==> src/rtl/hazard_ctrl.sv <==
// Pipeline hazard controller: load-use stall, branch redirect, memory freeze and a busy watchdog.
// Optional performance counters are built only when PERF_CNT_EN is defined.
module hazard_ctrl #(
  parameter int unsigned MEM_TIMEOUT = 255
) (
  input  logic        clk,
  input  logic        rst,
  input  logic [4:0]  id_rs1,
  input  logic [4:0]  id_rs2,
  input  logic        id_rs1_used,
  input  logic        id_rs2_used,
  input  logic [4:0]  ex_rd,
  input  logic        ex_is_load,
  input  logic        ex_redirect,
  input  logic        mem_busy,
  output logic        data_hazard,
  output logic        control_hazard,
  output logic        if_id_stall,
  output logic        if_id_flush,
  output logic        id_ex_flush,
  output logic        pipe_freeze,
  output logic [1:0]  state,
  output logic        mem_timeout,
  output logic [31:0] stall_cycles,
  output logic [31:0] flush_events
);

  typedef enum logic [1:0] {
    RUN      = 2'd0,
    LD_STALL = 2'd1,
    REDIRECT = 2'd2,
    MEM_WAIT = 2'd3
  } state_e;

  localparam logic [15:0] TIMEOUT_LIM = 16'(MEM_TIMEOUT);

  state_e      state_q, state_d, cur_state;
  logic [15:0] wd_cnt_q, wd_cnt_d;
  logic        mem_timeout_q, mem_timeout_d;
  logic        load_use;
  logic        load_use_allowed;

  // While reset is held the outputs behave as if the FSM were already in RUN.
  assign cur_state = rst ? RUN : state_q;

  assign load_use = ex_is_load && (ex_rd != 5'd0) &&
                    ((id_rs1_used && (id_rs1 == ex_rd)) ||
                     (id_rs2_used && (id_rs2 == ex_rd)));

  assign load_use_allowed = (cur_state == RUN) || (cur_state == MEM_WAIT);

  always_comb begin
    state_d        = RUN;
    data_hazard    = 1'b0;
    control_hazard = 1'b0;
    if_id_stall    = 1'b0;
    if_id_flush    = 1'b0;
    id_ex_flush    = 1'b0;
    pipe_freeze    = 1'b0;
    if (mem_busy) begin
      pipe_freeze = 1'b1;
      data_hazard = 1'b1;
      if_id_stall = 1'b1;
      state_d     = MEM_WAIT;
    end else if (ex_redirect) begin
      control_hazard = 1'b1;
      if_id_flush    = 1'b1;
      id_ex_flush    = 1'b1;
      state_d        = REDIRECT;
    end else if (load_use && load_use_allowed) begin
      data_hazard = 1'b1;
      if_id_stall = 1'b1;
      id_ex_flush = 1'b1;
      state_d     = LD_STALL;
    end
  end

  // Watchdog counts consecutive busy cycles and saturates rather than wrapping.
  always_comb begin
    wd_cnt_d = wd_cnt_q;
    if (!mem_busy) begin
      wd_cnt_d = 16'd0;
    end else if (wd_cnt_q != 16'hFFFF) begin
      wd_cnt_d = wd_cnt_q + 16'd1;
    end
    mem_timeout_d = mem_timeout_q || (mem_busy && (wd_cnt_d == TIMEOUT_LIM));
  end

  always_ff @(posedge clk) begin
    if (rst) begin
      state_q       <= RUN;
      wd_cnt_q      <= 16'd0;
      mem_timeout_q <= 1'b0;
    end else begin
      state_q       <= state_d;
      wd_cnt_q      <= wd_cnt_d;
      mem_timeout_q <= mem_timeout_d;
    end
  end

  assign state       = state_q;
  assign mem_timeout = mem_timeout_q;

`ifdef PERF_CNT_EN
  logic [31:0] stall_cycles_q, stall_cycles_d;
  logic [31:0] flush_events_q, flush_events_d;

  always_comb begin
    stall_cycles_d = stall_cycles_q + {31'd0, data_hazard};
    flush_events_d = flush_events_q + {31'd0, control_hazard};
  end

  always_ff @(posedge clk) begin
    if (rst) begin
      stall_cycles_q <= 32'd0;
      flush_events_q <= 32'd0;
    end else begin
      stall_cycles_q <= stall_cycles_d;
      flush_events_q <= flush_events_d;
    end
  end

  assign stall_cycles = stall_cycles_q;
  assign flush_events = flush_events_q;
`else
  assign stall_cycles = 32'd0;
  assign flush_events = 32'd0;
`endif

endmodule

==> config.mk <==
export PLATFORM = asap7
export DESIGN_NAME = hazard_ctrl
export DESIGN_NICKNAME = d
export VERILOG_FILES = /design/src/rtl/hazard_ctrl.sv
export SDC_FILE = /design/constraint.sdc
export NUM_CORES = 1
export LEC_CHECK = 0
export ABC_CLOCK_PERIOD_IN_PS = 255
export BUFFER_PORTS_ARGS = -buffer_cell BUFx2_ASAP7_75t_R
export CELL_PAD_IN_SITES_DETAIL_PLACEMENT = 1
export CELL_PAD_IN_SITES_GLOBAL_PLACEMENT = 1
export CORE_ASPECT_RATIO = 1.75
export CORE_MARGIN = 1
export CORE_UTILIZATION = 30
export CORNER = TC
export CTS_CLUSTER_DIAMETER = 15
export DETAILED_ROUTE_END_ITERATION = 8
export GPL_TIMING_DRIVEN = 0
export PLACE_DENSITY = 0.85
export SLEW_MARGIN = 10
export SYNTH_ARGS = -nofsm -noshare
export SYNTH_HDL_FRONTEND = slang
export SYNTH_SLANG_ARGS = --single-unit
==> constraint.sdc <==
# times in ps, capacitances in fF
create_clock -name clk -period 255 [get_ports clk]
set_input_delay 51 -clock clk [delete_from_list [all_inputs] [get_ports clk]]
set_output_delay 51 -clock clk [all_outputs]
set_load 5 [all_outputs]
==> qor.txt <==
Distinct cells, synth: 28
DRC viols: 0
Worst r2r src: wd_cnt_q[0]
Tcrit/Tclk final: 116%
Die Area: 113 um^2
XOR/XNOR share of the synthesized area: 13.8%
Post-layout min period: 296 ps
Setup tns final: -179 ps
CTS Sinks: 19
Share of layout cells above drive strength 1: 58.3%
Pins over their slew limit: 0
Final Skew: 2.76 ps
Syn. warnings: 1
Final setup viols: 10
Layout Cells excl Fill: 391
Violation count after the first detailed-route iteration: 24
Commonest non-fill, non-tap cell in the layout: BUFx2
Synth Instances: 193
Syn Std Cell Area: 22.1 um^2
Final setup margin: -41.4 ps
Critical path type: flop to primary output
RePlAce Congestion: 0.550
Failing checks: negative setup slack
FMAX: 3.37 GHz
Dominant synthesized flop cell: DFFHQNx1
Async SR Flop Fraction: 0%
Max Cap Viol: 0
Crit-path max FO: 2
Post-DP HPWL: 470 um
Layout Nets: 332
Leakage: 32.3 nW
Row count: 41
Placed Area: 29.3 um^2
Tot GR Track Use: 6.23%
Post-DRT Antenna Nets: 0
Design area: 31.7 um^2
I/O Buffers: 29
Synth Area per Inst: 0.114 um^2
Most frequent cells in the layout: BUFx2, TIELOx1, BUFx3
Post-CTS Hold Buffers: 0
Sequential area share after synthesis: 25.1%
Worst path arrival time: 245 ps
Outcome: complete, but fails checks
Latest clock arrival within the worst-skew pair: 52 ps
Vias in the first global route: 1,889
Initial Util: 31.0%
TritonCTS clock tree: built
Via count: 1,754
Grt total ovfl: 0
Wirelength per Cell: 1.43 um
Clock Path Buffers: 2
Compound-cell area share of the yosys netlist: 16.1%
Final Hold Vio Count: 0
Largest family of logic cells by synthesized area: buffers and inverters
Power, Total: 0.227 mW
Area delta synth->final: 43.9%
Required @ worst endpoint: 204 ps
Clock Pin Slew Worst Setup and Hold Paths: 23 ps
H-tree depth: 1
Antenna cells: 0
Slew @ Worst Pin: 57.2 ps
Relative slew slack: 82.1%
Root buffer cell: BUFx4
Router iterations before antenna repair: 3
Crit. End Element: primary output
Inserted Clock Buffers: 3
Vias per cell: 4.49
Setup Slack @ Placement: -43.3 ps
Die height: 13.3 um
Flops & latches, synth: 19
First-pass GRT wire length: 888 um
WHS: 20.0 ps
Min-delay src: rst
Overall die width: 8.48 um
RSZ-0062 raised after global routing: yes
Placed cells: 367
Area of the core: 71.1 um^2
CP startpoint: state[1]
# IOs: 95
Max VDD drop: 0.00156 V
Final core occ: 44.6%
Largest net degree at the start of global routing: 11
Synthesized-area fraction occupied by adder cells: 0%
Worst min path class: input port to flop
Worst setup SP type: flop
Cell Pwr Density: 7150 nW/um^2
Post-synthesis simple-gate area fraction: 18.2%
Final WL: 559 um
## worst max-delay path: stages (launching register included)
cell and delay [ps]:
DFFHQNx1 59, XNOR2x2 38, OA211x2 34, AO21x1 22
AND2x2 20, BUFx6f 20
## final cells by class
type | count | area [um^2]
multi-input cells | 90 | 10.7
well taps | 82 | 2.39
clock buffers | 4 | 0.379
plain buffers | 71 | 5.34
tie cells | 64 | 2.80
fillers | 524 | 39.4
inverters | 11 | 0.481
repair buffers | 50 | 4.16
flip-flops and latches | 19 | 5.54
## routing by layer
| metal | GRT usage (%) | vias up | wire, um |
|---|---|---|---|
| M1 | - | 741 | - |
| M2 | 8.85 | 861 | 153 |
| M3 | 14.4 | 128 | 288 |
| M4 | 5.67 | 24 | 100 |
| M5 | 1.37 | 0 | 17 |
| M6 | 0 | 0 | 0 |
| M7 | 0 | - | 0 |
## repair_timing
item	in CTS	in global routing
setup buffers	14	7
endpoints found under the hold margin	0	0
setup endpoints to repair	19	19
pin swaps	6	9
cloned	1	0
gates resized for setup	11	0
## cells in the mapped netlist (3+ instances only)
cell type / number / share of area (%)
NOR2x1: 6 / 2.4
OAI21x1: 4 / 2.1
XNOR2x2: 15 / 11
OR4x1: 3 / 1.4
AND2x2: 9 / 3.6
AO21x1: 4 / 1.6
INVx1: 11 / 2.2
BUFx2: 70 / 23
NOR3x1: 3 / 2.2
OR3x1: 6 / 2.4
OA21x2: 15 / 6.9
XOR2x2: 4 / 2.9
OR2x2: 3 / 1.2
DFFHQNx1: 19 / 25
## where the power goes
part / total, mW / internal, mW / switching (mW)
Combinational: 0.0838 / 0.0332 / 0.0506
Sequential: 0.0892 / 0.0885 / 0.000759
Clock: 0.0540 / 0.0252 / 0.0287
Total: 0.227 / 0.147 / 0.0801
## path summary, 6_finish.rpt
kind                                      to  slack (ps)  cells past startpoint
worst max register to register   mem_timeout         -26                      6
worst max-delay path             id_ex_flush         -41                      5
worst min register to register   mem_timeout          65                      2
worst min-delay path            wd_cnt_q[11]          20                      2
## state kept, by name, summed over array words and instances, names as in the netlist
signal	cells
mem_timeout	1
state	2
wd_cnt_q	16
## cell families after synthesis
logic type / Yosys count
compound gates: 31
other cells: 1
simple gates: 40
xor+xnor: 19
flops: 19
buf+inv: 83
(Power assumes the default switching activity.)
